===== src/rtl/fp_add_pkg.sv =====
// Shared definitions for the pipelined single-precision FP adder:
// field widths, special encodings, flag bit positions and pack-path selection.
package fp_add_pkg;

  localparam int unsigned EXP_W  = 8;
  localparam int unsigned FRAC_W = 23;
  localparam int unsigned MANT_W = FRAC_W + 1;
  localparam int unsigned WORD_W = 1 + EXP_W + FRAC_W;

  localparam logic [EXP_W-1:0]  EXP_MAX = 8'hFF;
  localparam logic [WORD_W-1:0] QNAN    = 32'h7FC00000;

  localparam int unsigned FLG_INV = 3;
  localparam int unsigned FLG_OVF = 2;
  localparam int unsigned FLG_UNF = 1;
  localparam int unsigned FLG_INX = 0;

  typedef struct packed {
    logic              sign;
    logic [EXP_W-1:0]  exp;
    logic [FRAC_W-1:0] frac;
  } fp32_t;

  typedef enum logic [1:0] {
    PK_NAN,
    PK_INF,
    PK_ZERO,
    PK_FIN
  } pack_sel_e;

  // Special-case priority: nan > inf > zero > finite.
  function automatic pack_sel_e pack_select(input logic is_nan,
                                            input logic is_inf,
                                            input logic is_zero);
    if (is_nan)       return PK_NAN;
    else if (is_inf)  return PK_INF;
    else if (is_zero) return PK_ZERO;
    else              return PK_FIN;
  endfunction

endpackage


===== src/rtl/fp_skid_buf.sv =====
// Valid/ready output register with optional second (skid) entry so that the
// upstream ready can be registered without losing throughput.
module fp_skid_buf #(
  parameter int unsigned WIDTH   = 36,
  parameter bit          SKID_EN = 1'b1
) (
  input  logic             clk,
  input  logic             rst,
  input  logic             in_valid_i,
  output logic             in_ready_o,
  input  logic [WIDTH-1:0] in_data_i,
  output logic             out_valid_o,
  input  logic             out_ready_i,
  output logic [WIDTH-1:0] out_data_o
);

  logic             out_valid_q, out_valid_d;
  logic [WIDTH-1:0] out_data_q,  out_data_d;
  logic             xfer;
  logic             accept;

  assign xfer = out_valid_q & out_ready_i;

  generate
    if (SKID_EN) begin : g_skid
      logic             skid_valid_q, skid_valid_d;
      logic [WIDTH-1:0] skid_data_q,  skid_data_d;

      assign in_ready_o = !skid_valid_q;
      assign accept     = in_valid_i & !skid_valid_q;

      // With the skid full, in_ready is low, so accept and skid drain never coincide.
      always_comb begin
        out_valid_d  = out_valid_q;
        out_data_d   = out_data_q;
        skid_valid_d = skid_valid_q;
        skid_data_d  = skid_data_q;
        if (xfer) begin
          if (skid_valid_q) begin
            out_data_d   = skid_data_q;
            skid_valid_d = 1'b0;
          end else if (accept) begin
            out_data_d = in_data_i;
          end else begin
            out_valid_d = 1'b0;
          end
        end else if (accept) begin
          if (out_valid_q) begin
            skid_valid_d = 1'b1;
            skid_data_d  = in_data_i;
          end else begin
            out_valid_d = 1'b1;
            out_data_d  = in_data_i;
          end
        end
      end

      always_ff @(posedge clk or posedge rst) begin
        if (rst) begin
          skid_valid_q <= 1'b0;
          skid_data_q  <= '0;
        end else begin
          skid_valid_q <= skid_valid_d;
          skid_data_q  <= skid_data_d;
        end
      end
    end else begin : g_single
      assign in_ready_o = !out_valid_q | out_ready_i;
      assign accept     = in_valid_i & in_ready_o;

      always_comb begin
        out_valid_d = out_valid_q;
        out_data_d  = out_data_q;
        if (accept) begin
          out_valid_d = 1'b1;
          out_data_d  = in_data_i;
        end else if (xfer) begin
          out_valid_d = 1'b0;
        end
      end
    end
  endgenerate

  always_ff @(posedge clk or posedge rst) begin
    if (rst) begin
      out_valid_q <= 1'b0;
      out_data_q  <= '0;
    end else begin
      out_valid_q <= out_valid_d;
      out_data_q  <= out_data_d;
    end
  end

  assign out_valid_o = out_valid_q;
  assign out_data_o  = out_data_q;

endmodule


===== src/rtl/fp_add_result_pack.sv =====
// Final FP adder stage: rounding-carry exponent adjust, overflow detection,
// IEEE-754 single packing, registered valid/ready output and sticky flags.
module fp_add_result_pack
  import fp_add_pkg::*;
#(
  parameter int unsigned FLAG_W  = 4,
  parameter bit          SKID_EN = 1'b1
) (
  input  logic              clk,
  input  logic              rst,
  input  logic              in_valid,
  output logic              in_ready,
  input  logic              in_sign,
  input  logic [EXP_W-1:0]  in_exp,
  input  logic [MANT_W-1:0] in_mant,
  input  logic              in_ovf_rnd,
  input  logic              in_is_nan,
  input  logic              in_is_inf,
  input  logic              in_is_zero,
  input  logic              in_invalid,
  input  logic              in_inexact,
  output logic              out_valid,
  input  logic              out_ready,
  output logic [WORD_W-1:0] out_result,
  output logic [FLAG_W-1:0] out_flags,
  output logic [FLAG_W-1:0] sticky_flags,
  input  logic              clr_flags
);

  fp32_t             pk_res;
  logic [FLAG_W-1:0] pk_flags;
  logic [EXP_W:0]    e9;
  pack_sel_e         sel;

  always_comb begin
    pk_res   = '0;
    pk_flags = '0;
    e9       = {1'b0, in_exp} + {{EXP_W{1'b0}}, in_ovf_rnd};
    sel      = pack_select(in_is_nan, in_is_inf, in_is_zero);
    pk_flags[FLG_INV] = in_invalid;
    case (sel)
      PK_NAN:  pk_res = fp32_t'(QNAN);
      PK_INF: begin
        pk_res.sign = in_sign;
        pk_res.exp  = EXP_MAX;
      end
      PK_ZERO: pk_res.sign = in_sign;
      default: begin
        pk_res.sign = in_sign;
        if (e9 >= {1'b0, EXP_MAX}) begin
          pk_res.exp        = EXP_MAX;
          pk_flags[FLG_OVF] = 1'b1;
          pk_flags[FLG_INX] = 1'b1;
        end else begin
          // Subnormal input: hidden bit set means rounding reached min normal.
          if (in_exp == '0 && !in_ovf_rnd)
            pk_res.exp = {{(EXP_W-1){1'b0}}, in_mant[MANT_W-1]};
          else
            pk_res.exp = e9[EXP_W-1:0];
          pk_res.frac       = in_ovf_rnd ? '0 : in_mant[FRAC_W-1:0];
          pk_flags[FLG_UNF] = (pk_res.exp == '0) & in_inexact;
          pk_flags[FLG_INX] = in_inexact;
        end
      end
    endcase
  end

  logic [FLAG_W+WORD_W-1:0] buf_out;

  fp_skid_buf #(
    .WIDTH  (FLAG_W + WORD_W),
    .SKID_EN(SKID_EN)
  ) u_skid (
    .clk        (clk),
    .rst        (rst),
    .in_valid_i (in_valid),
    .in_ready_o (in_ready),
    .in_data_i  ({pk_flags, pk_res}),
    .out_valid_o(out_valid),
    .out_ready_i(out_ready),
    .out_data_o (buf_out)
  );

  assign out_flags  = buf_out[FLAG_W+WORD_W-1:WORD_W];
  assign out_result = buf_out[WORD_W-1:0];

  logic [FLAG_W-1:0] sticky_q, sticky_d;

  always_comb begin
    sticky_d = clr_flags ? '0 : sticky_q;
    if (out_valid && out_ready)
      sticky_d = sticky_d | out_flags;
  end

  always_ff @(posedge clk or posedge rst) begin
    if (rst) sticky_q <= '0;
    else     sticky_q <= sticky_d;
  end

  assign sticky_flags = sticky_q;

endmodule


===== config.mk =====
export PLATFORM = ihp-sg13g2
export DESIGN_NAME = fp_add_result_pack
export DESIGN_NICKNAME = d
export VERILOG_FILES = /design/src/rtl/fp_add_pkg.sv /design/src/rtl/fp_skid_buf.sv /design/src/rtl/fp_add_result_pack.sv
export SDC_FILE = /design/constraint.sdc
export NUM_CORES = 1
export LEC_CHECK = 0
export BUFFER_PORTS_ARGS = -buffer_cell sg13g2_buf_2
export CAP_MARGIN = 20
export CORE_UTILIZATION = 32
export DETAILED_ROUTE_END_ITERATION = 12
export HOLD_SLACK_MARGIN = 0.06
export PLACE_DENSITY_LB_ADDON = 0.3
export SLEW_MARGIN = 10
export SYNTH_ARGS = -nofsm -noshare
export SYNTH_HDL_FRONTEND = slang
export SYNTH_HIERARCHICAL = 1
export SYNTH_SLANG_ARGS = --single-unit

===== constraint.sdc =====
create_clock -name clk -period 5.3 [get_ports clk]
set_input_delay 0.795 -clock clk [delete_from_list [all_inputs] [get_ports clk]]
set_output_delay 0.795 -clock clk [all_outputs]
set_load 0.02 [all_outputs]

Word-level counts from Yosys, hierarchy flattened --
Cells that the tools add are included.
Storage, ports and cells: register bits after elaboration 78, latch bits 0, bits in writable memories 0, bits in read-only memories 0, input port bits 44, output and inout port bits 42, word-level logic and storage cells 64, memories 0
Cells by class: $add $sub $neg 1, multipliers 0, div/mod/pow operators 0, magnitude comparators 1, equality and inequality tests 5, shifts and indexed selects 0, mux-type cells 30, bitwise logic cells 5, reduce and logical (&&, ||, !) cells 17
Operators with widths (number):
- $mux 36 | 5
- $mux 23 | 2
- $pmux 23 s2 | 1
- $mux 8 | 4
- $logic_not 8->1 | 2
- $pmux 8 s2 | 1
- $mux 1 | 12
- $add 8x1->9 | 1
- $ge 9x8->1 const B | 1
- $reduce_and 3->1 | 3
- $mux 4 | 2
- $ne 2x2->1 const B | 3
- $reduce_bool 2->1 | 3
- $mux 2 | 2
- $or 4x4->4 | 1
- $reduce_or 2->1 | 2
- $and 1x1->1 | 3
- $mux 3 | 1
- $reduce_or 3->1 | 1
- $eq 2x1->1 const B | 1
- $eq 2x2->1 const B | 1
- $logic_and 1x1->1 | 2
- $logic_not 1->1 | 2
- $logic_not 2->1 | 1
- 2 further kinds | 2

Longest topological paths before layout --
Gate-level depths: netlist of run 1.
depth in word-level cells 13, mapped depth 7, mapped depth without buffers 6

Hierarchy --
The synthesis of run 1 kept the hierarchy.
By module, submodules not included:
- fp_skid_buf | times used 1, cells an instance 283, area each 5867.7 um2, sequential area each 3625.2 um2
- fp_add_result_pack | times used 1, cells an instance 90, area each 1034.2 um2, sequential area each 196.0 um2

Least setup slack after synthesis of run 1 --
Ideal clock, no wire load.
path kind in2reg, start in in_exp[2], end reg u_skid.out_data_q[29], in the netlist u_skid/out_data_o[29], setup time 0.138 ns, arrival time 1.563 ns, data required time 5.162 ns, slack 3.600 ns, stages 6, buffers on the path 0, cells stage by stage nand3_1 > nor3_1 > mux2_1 > o21ai_1 > inv_1 > a221oi_1
RTL lines:
- from (decl) | line fp_add_result_pack.sv:14 | input logic [EXP_W-1:0] in_exp,
- to (signal assigned) | line fp_skid_buf.sv:90 | out_data_q <= out_data_d;
- to (decl) | line fp_skid_buf.sv:18 | logic [WIDTH-1:0] out_data_q, out_data_d;

==> flow_summary.yaml, run 1 <==
timing:
  hold_violations: 0
  drv_fanout: 1
  finalSetupTns_ns: 0
  finalSetupViolCount: 0
  max_slew_margin_pct: 90.2
  rsz0062_at_grt: "no"
  fin_worst_skew_ns: 0.00307
  fin_crit_ns: 1.82
  whs_ns: 0.290
  timing.fmax_mhz: 550
  drv_slew: 0
  tightestPinTransition_ns: 0.246
  timing.final.crit_share_pct: 34.3
worst_setup_path:
  crit_type: "input pin to register"
  worstPathRequired_ns: 5.44
  critPathArrivalTime_ns: 1.96
  crit_path_start_kind: "input pin"
  path_max_fanout: 8
  cp-end-kind: "register"
cts:
  cts_sinks: 78
  cts_max_path_buffers: 2
  clk_pin_slew_worst_paths_ns: 0.03
  cts_tree: "built"
  clock_latency_ns: 0.29
  cts_hold_buf: 0
  cts_made_buffers: 17
  cts_setup_buffers: 0
  cts.repair.resized: 0
  h-tree-depth: 4
  cts_root_buf: "buf_8"
route:
  wl_metal3_um: 5910
  metal4_length_um: 88
  drt_iter0_drc: 110
  drc: 0
  ant_nets: 0
  vias: 2853
  via_per_inst: 5.79
  wirelength_metal2_um: 7340
  wirelength_um: 13300
  firstDrtPassIters: 4
  wl_per_cell_um: 27.0
cells_and_area:
  nFillCells: 1332
  syn_to_final_growth_pct: 20.7
  seq_area_um2: 3820
  final_nets: 537
  most-common-layout-cells: "inv_1, buf_2, dfrbpq_1"
  drive_gt1_share_pct: 21.9
  diodes: 0
  multiInputGateArea_um2: 2280
  final_common_cell: "inv_1"
  final_cells: 493
logic_synthesis:
  ys_ff_latch: 78
  synth_top_area_share_pct: 55.4
  syn_area_um2: 6900
  ys_top_cells_by_area: "dfrbpq_1, mux2_1, a221oi_1"
  seq_area_frac_synth_pct: 55.4
  synth_top_area_cell: "dfrbpq_1"
  synth.avg_cell_area_um2: 18.5
  synth-main-ff-cell: "dfrbpq_1"
  synth-warning-count: 4
  yosysUniqueCellTypes: 32
  synth_cells: 373
  syn-num-nets: 417
status:
  status: "complete, but fails checks"
  violations: "fanout limit"
power_and_ir_drop:
  p_leak_nw: 840
  powerDensity_nw_per_um2: 279
  irDropWorstVdd_mv: 5.99
floorplanning:
  die_w_um: 182
  die_y_um: 182
  num_io_pins: 86
  start_util_pct: 32.8
  num_rows: 38
  core_area_um2: 21000
  n_tap_cell: 0
  die_area_um2: 33100
grt:
  grt_usage_pct: 5.72
  grt_max_degree: 17
  grt_first_pass_wirelength_um: 21400
  first_global_vias: 3153
  antenna_found_initial: 0
  gr-total-overflow: 0
placement:
  placed_cells: 474
  gp_congestion: 0.510
  hpwl_um: 10500
  port_buffers: 85
run:
  cap_violations: 0
hold_path:
  hp-class: "register to register"
==> flip-flops by register name, summed over array words and instances, names as in the netlist <==
| register | flops |
|---|---|
| u_skid/out_data_o | 36 |
| sticky_flags | 4 |
| u_skid/g_skid.skid_valid_q | 1 |
| u_skid/g_skid.skid_data_q | 36 |
| u_skid/out_valid_o | 1 |
==> layout make-up <==
cell class	instances	area share, %
clock inverters	2	0.131
multi-input cells	193	27.3
flip-flops and latches	78	45.9
inverters	85	5.55
repair buffers	118	12.1
clock buffers	17	8.99
==> cells by family after synthesis <==
group	synth area share [%]
AO/OA/AOI/OAI	10.0
XOR/XNOR	1.05
multiplexers	9.73
AND/OR/NAND/NOR	12.2
buffers and inverters	11.6
flip-flops	55.4
==> worst paths after layout <==
kind	start	end	slack [ns]	depth (start not counted)
min in group asynchronous	rst	u_skid/out_valid_o$_DFFE_PP0P_	0.76	2
max	in_is_nan	u_skid/out_data_o[16]$_DFFE_PP0P_	3.48	9
min	sticky_flags[0]$_DFF_PP0_	sticky_flags[0]$_DFF_PP0_	0.29	2
max reg2reg	u_skid/out_valid_o$_DFFE_PP0P_	u_skid/out_data_o[8]$_DFFE_PP0P_	3.83	6
max in group asynchronous	rst	u_skid/g_skid.skid_data_q[12]$_DFFE_PP0P_	3.77	5
min reg2reg	sticky_flags[0]$_DFF_PP0_	sticky_flags[0]$_DFF_PP0_	0.29	2
==> worst max-delay path: stages <==
cell and delay (ns):
buf_2 0.09, nor2_2 0.11, nand2_2 0.13, nor3_2 0.12
buf_1 0.21, buf_1 0.21, and2_1 0.14, inv_1 0.04
a221oi_1 0.13
==> synthesized netlist by cell type (4+ instances only) <==
cell type / number
mux2_1: 37
a221oi_1: 36
nand3_1: 9
inv_1: 85
o21ai_1: 12
and2_1: 23
buf_8: 5
nor2_1: 41
dfrbpq_1: 78
buf_1: 4
nand2_1: 5
nor3_1: 5
==> power breakdown <==
group	switching, mW	internal [mW]
registers	0.0770	1.09
clock network	0.191	0.452
logic	0.289	0.225
total	0.557	1.77
==> stage by stage <==
step / util [%] / total power [mW] / worst slack, ns / area, um2
finish: 39.6 / 2.32 / 3.48 / 8330
global placement: 36.0 / 1.69 / 3.22 / 7570
global route: 39.6 / 2.43 / 3.34 / 8330
CTS: 39.6 / 2.35 / 3.44 / 8330
floorplan: - / 1.52 / 3.01 / 6900
detailed placement: 36.0 / 1.70 / 3.14 / 7570
==> metal layers <==
| metal | track usage (%) | up-vias | share of wire [%] |
|---|---|---|---|
| Metal1 | - | 1542 | - |
| Metal2 | 14.7 | 1288 | 55 |
| Metal3 | 8.81 | 23 | 44 |
| Metal4 | 0 | 0 | 0.66 |
| Metal5 | 0 | - | 0 |
No activity file was read; power rests on OpenSTA's default activity.
==> run 2, diff against run 1 <==
==> constraint.sdc (replaced) <==
create_clock -name clk -period 1.65 [get_ports clk]
set_input_delay 0.2475 -clock clk [delete_from_list [all_inputs] [get_ports clk]]
set_output_delay 0.2475 -clock clk [all_outputs]
set_load 0.02 [all_outputs]
==> run 2 against run 1 <==
  * The run still ends with fanout limit unresolved
  * Non-clock buffer count grew 11
  * Clock power grew to 3.2 times the previous value
  * Clock skew grew 0.0011 ns
  * Worst setup slack lost 3.1 ns
  * Final area grew 1.0%
  * Sequential power grew to 3.2 times the previous value
  * Global-route usage grew 0.13 points
==> flow_summary.yaml, run 2 (synthesis results as in run 1) <==
cells_and_area:
  final_cells: 504
  final_common_cell: "buf_2"
  drive_gt1_share_pct: 22.0
  final_nets: 548
  multiInputGateArea_um2: 2280
  syn_to_final_growth_pct: 22.0
  seq_area_um2: 3820
  most-common-layout-cells: "buf_2, inv_1, dfrbpq_1"
  nFillCells: 1317
  utilization_pct: 40.0
  final_area_um2: 8420
  diodes: 0
placement:
  placed_cells: 485
  dpl_cell_area_um2: 7660
  gp_congestion: 0.532
  dp_slack_ns: 0.174
  hpwl_um: 10900
  port_buffers: 85
route:
  ant_nets: 0
  firstDrtPassIters: 4
  vias: 2895
  drt_iter0_drc: 154
  drc: 0
  wl_per_cell_um: 27.2
  via_per_inst: 5.74
  wirelength_um: 13700
grt:
  grt_first_pass_wirelength_um: 21800
  first_global_vias: 3132
  antenna_found_initial: 0
  grt_usage_pct: 5.85
  gr-total-overflow: 0
  grt_max_degree: 17
cts:
  cts_setup_buffers: 0
  cts_max_path_buffers: 2
  h-tree-depth: 4
  cts_root_buf: "buf_8"
  cts_hold_buf: 0
  cts_sinks: 78
  clock_latency_ns: 0.29
  cts_made_buffers: 17
  clk_pin_slew_worst_paths_ns: 0.03
  cts.repair.resized: 0
  cts_tree: "built"
timing:
  finalSetupTns_ns: 0
  hold_violations: 0
  tightestPinTransition_ns: 0.358
  max_slew_margin_pct: 85.7
  drv_fanout: 1
  drv_slew: 0
  finalSetupViolCount: 0
  fin_worst_skew_ns: 0.00416
  timing.fmax_mhz: 798
  rsz0062_at_grt: "no"
  timing.final.ws_setup_ns: 0.397
  fin_crit_ns: 1.25
  timing.final.crit_share_pct: 75.9
  whs_ns: 0.127
floorplanning:
  core_area_um2: 21000
  die_y_um: 182
  num_rows: 38
  start_util_pct: 32.8
  num_io_pins: 86
  die_w_um: 182
  n_tap_cell: 0
  die_area_um2: 33100
worst_setup_path:
  cp_slowest_stage_delay_ns: 0.33
  path_buf_inv: 1
  critPathArrivalTime_ns: 1.43
  cp-end-kind: "register"
  worstPathRequired_ns: 1.82
  crit_type: "register to register"
  path_max_fanout: 7
  crit_chain: "nor2b_2 -> nand3_1 -> buf_1 -> mux2_1"
  slowest_stage: "nand3_1"
  crit_family: "simple AND/OR/NAND/NOR gates"
  crit_path_start_kind: "register"
power_and_ir_drop:
  p_leak_nw: 838
  powerDensity_nw_per_um2: 890
  power_mw: 7.49
  irDropWorstVdd_mv: 15.9
status:
  status: "complete, but fails checks"
  violations: "fanout limit"
run:
  cap_violations: 0
hold_path:
  hp-class: "input pin to register"
==> run 2: path summary, 6_finish.rpt <==
check	startpoint	endpoint	slack (ns)	cells past startpoint
min	clr_flags	sticky_flags[0]$_DFF_PP0_	0.13	2
min in group asynchronous	rst	u_skid/out_data_o[32]$_DFFE_PP0P_	0.23	2
max reg2reg	u_skid/out_valid_o$_DFFE_PP0P_	u_skid/g_skid.skid_data_q[16]$_DFFE_PP0P_	0.40	4
max in group asynchronous	rst	u_skid/out_data_o[16]$_DFFE_PP0P_	0.88	4
max	u_skid/out_valid_o$_DFFE_PP0P_	u_skid/g_skid.skid_data_q[16]$_DFFE_PP0P_	0.40	4
min reg2reg	sticky_flags[0]$_DFF_PP0_	sticky_flags[0]$_DFF_PP0_	0.29	2
==> run 2: final cells by class <==
| cell class | instances | share of cell area [%] |
|---|---|---|
| timing repair buffer | 129 | 13.0 |
| inverter | 85 | 5.52 |
| multi-input combinational | 193 | 27.1 |
| clock buffer | 17 | 8.90 |
| clock inverter | 2 | 0.129 |
| sequential | 78 | 45.4 |
==> run 2: metal layers <==
| layer | up-vias | part of all wire [%] | GRT usage [%] | wire length (um) |
|---|---|---|---|---|
| Metal1 | 1562 | - | - | - |
| Metal2 | 1307 | 57 | 15.3 | 7760 |
| Metal3 | 26 | 42 | 8.84 | 5760 |
| Metal4 | 0 | 1.5 | 0 | 207 |
| Metal5 | - | 0 | 0 | 0 |
==> run 2: where the power goes <==
| group | total, mW | internal [mW] | switching, mW |
|---|---|---|---|
| sequential | 3.75 | 3.50 | 0.248 |
| combinational | 1.68 | 0.736 | 0.943 |
| clock | 2.06 | 1.45 | 0.612 |
==> run 3, diff against run 2 <==
==> constraint.sdc (replaced) <==
create_clock -name clk -period 1.22 [get_ports clk]
set_input_delay 0.183 -clock clk [delete_from_list [all_inputs] [get_ports clk]]
set_output_delay 0.183 -clock clk [all_outputs]
set_load 0.02 [all_outputs]
==> run 3 against run 2 <==
  * The flow still finishes with violations (fanout limit)
  * Via count increased by 3.5%
  * Wire length up 1.2%
  * Maximum frequency up 14%
  * Global-route usage is essentially flat
  * Combinational power increased by 40%
  * Critical endpoint is now u_skid/out_data_o[18]$_DFFE_PP0P_
  * Die area unchanged
  * Critical path depth unchanged
  * Hold slack worse by 0.038 ns
  * Non-clock buffer count increased by 23
  * Clock skew is 0.0029 ns higher
  * Final area rose by 3.0%
==> flow_summary.yaml, run 3 (synthesis results as in run 1) <==
cts:
  clk_pin_slew_worst_paths_ns: 0.03
  cts_root_buf: "buf_8"
  cts_tree: "built"
  cts_setup_buffers: 0
  cts_sinks: 78
  clock_latency_ns: 0.29
  cts_max_path_buffers: 2
  cts_made_buffers: 17
  h-tree-depth: 4
timing:
  drv_fanout: 1
  timing.fmax_mhz: 913
  finalSetupTns_ns: 0
  hold_violations: 0
  finalSetupViolCount: 0
  fin_crit_ns: 1.10
  timing.final.crit_share_pct: 89.8
  max_slew_margin_pct: 86.6
  rsz0062_at_grt: "no"
  whs_ns: 0.0892
  drv_slew: 0
  fin_worst_skew_ns: 0.00705
  tightestPinTransition_ns: 0.336
status:
  violations: "fanout limit"
  status: "complete, but fails checks"
power_and_ir_drop:
  switchingPower_mw: 2.45
  powerDensity_nw_per_um2: 1180
  pwr-share-clk_pct: 27.3
  power_mw: 10.2
  p_int_mw: 7.74
  p_seq_share_pct: 49.6
  combPwrFrac_pct: 23.1
  p_leak_nw: 826
  swShare_pct: 24.0
  irDropWorstVdd_mv: 10.8
cells_and_area:
  drive_gt1_share_pct: 23.5
  final_common_cell: "buf_2"
  most-common-layout-cells: "buf_2, inv_1, dfrbpq_1"
  diodes: 0
  final_nets: 571
  syn_to_final_growth_pct: 25.6
floorplanning:
  n_tap_cell: 0
  die_w_um: 182
  core_area_um2: 21000
  start_util_pct: 32.8
  num_io_pins: 86
  die_y_um: 182
  die_area_um2: 33100
  num_rows: 38
grt:
  grt_first_pass_wirelength_um: 22000
  grt_max_degree: 17
  grt_usage_pct: 5.88
  antenna_found_initial: 0
  first_global_vias: 3264
  gr-total-overflow: 0
route:
  drt_iter0_drc: 154
  wl_per_cell_um: 26.4
  vias: 2995
  ant_nets: 0
  drc: 0
  firstDrtPassIters: 4
  via_per_inst: 5.68
  wirelength_um: 13900
worst_setup_path:
  worstPathRequired_ns: 1.36
  crit_type: "register to register"
  r2r-end: "u_skid/out_data_o[18]$_DFFE_PP0P_"
  path_max_fanout: 8
  regToRegSetupSlack_ns: 0.12
  critPathArrivalTime_ns: 1.24
  crit_path_start_kind: "register"
  reg2reg_from: "u_skid/g_skid.skid_valid_q$_DFFE_PP0P_"
  rr_worst_depth: 4
  cp-end-kind: "register"
placement:
  hpwl_um: 11100
  port_buffers: 85
  gp_congestion: 0.528
hold_path:
  hp-class: "input pin to register"
  whs_endpoint: "u_skid/out_data_o[35]$_DFFE_PP0P_"
  min_path_cells: 3
  hp-start: "in_invalid"
run:
  cap_violations: 0
==> run 3: cell types whose count changed in the layout (fill, tap and decap cells not counted), sizes merged <==
cell         previous run  this run
buf                   146       168
dlygate4sd3             0         1
==> run 3: worst max path at each step <==
stage	start	endpoint	slack [ns]
after CTS	u_skid/g_skid.skid_valid_q$_DFFE_PP0P_	u_skid/out_data_o[8]$_DFFE_PP0P_	0.07
after detailed placement	in_is_nan	u_skid/out_data_o[17]$_DFFE_PP0P_	-0.14
after floorplan	in_exp[2]	u_skid/out_data_o[29]$_DFFE_PP0P_	0.13
final	u_skid/g_skid.skid_valid_q$_DFFE_PP0P_	u_skid/out_data_o[18]$_DFFE_PP0P_	0.12
after global routing	u_skid/g_skid.skid_valid_q$_DFFE_PP0P_	u_skid/out_data_o[18]$_DFFE_PP0P_	0.004
after global placement	in_is_nan	u_skid/out_data_o[10]$_DFFE_PP0P_	-0.09
==> run 3: per-stage QoR <==
step / area, um2 / util [%] / std cells / setup slack [ns]
after global routing: 8670 / 41.2 / 527 / 0.00434
after floorplan: 6900 / - / 373 / 0.132
after global placement: 7880 / 37.5 / 506 / -0.0900
final: 8670 / 41.2 / 527 / 0.125
after detailed placement: 7890 / 37.5 / 507 / -0.141
after CTS: 8670 / 41.2 / 527 / 0.0677
==> run 3: layout make-up <==
cell class	instances	area [um2]
Sequential cell	78	3820
Clock buffer	17	749
Timing Repair Buffer	152	1340
Inverter	85	464
Clock inverter	2	10.9
Fill cell	1307	12400
Multi-Input combinational cell	193	2280
==> run 3: critical path, stage by stage, from the launching register on <==
cell and delay (ns):
dfrbpq_1 0.21, nand2b_1 0.14, a21o_1 0.22, buf_1 0.20
a221oi_1 0.18
==> run 3: repair_timing <==
| action | in CTS | in global routing |
|---|---|---|
| hold endpoints to repair | 4 | 0 |
| hold buffers | 1 | 0 |
| endpoints found under the setup margin | 0 | 2 |
| gates resized for setup | 0 | 1 |
==> run 3: metal layers <==
layer / GRT usage [%] / routed length [um] / share of wire (%)
Metal4: 0 / 129 / 0.93
Metal3: 9.11 / 6000 / 43
Metal5: 0 / 0 / 0
Metal2: 15.1 / 7770 / 56
==> run 3: power groups by stage <==
stage          Clock, mW  Combinational [mW]  Sequential [mW]
6_report            2.79                2.35             5.05
5_1_grt             2.93                2.60             5.15
4_1_cts             2.84                2.39             5.07
3_5_place_dp           0                2.39             5.10
3_3_place_gp           0                2.37             5.08
2_1_floorplan          0                1.19             5.39
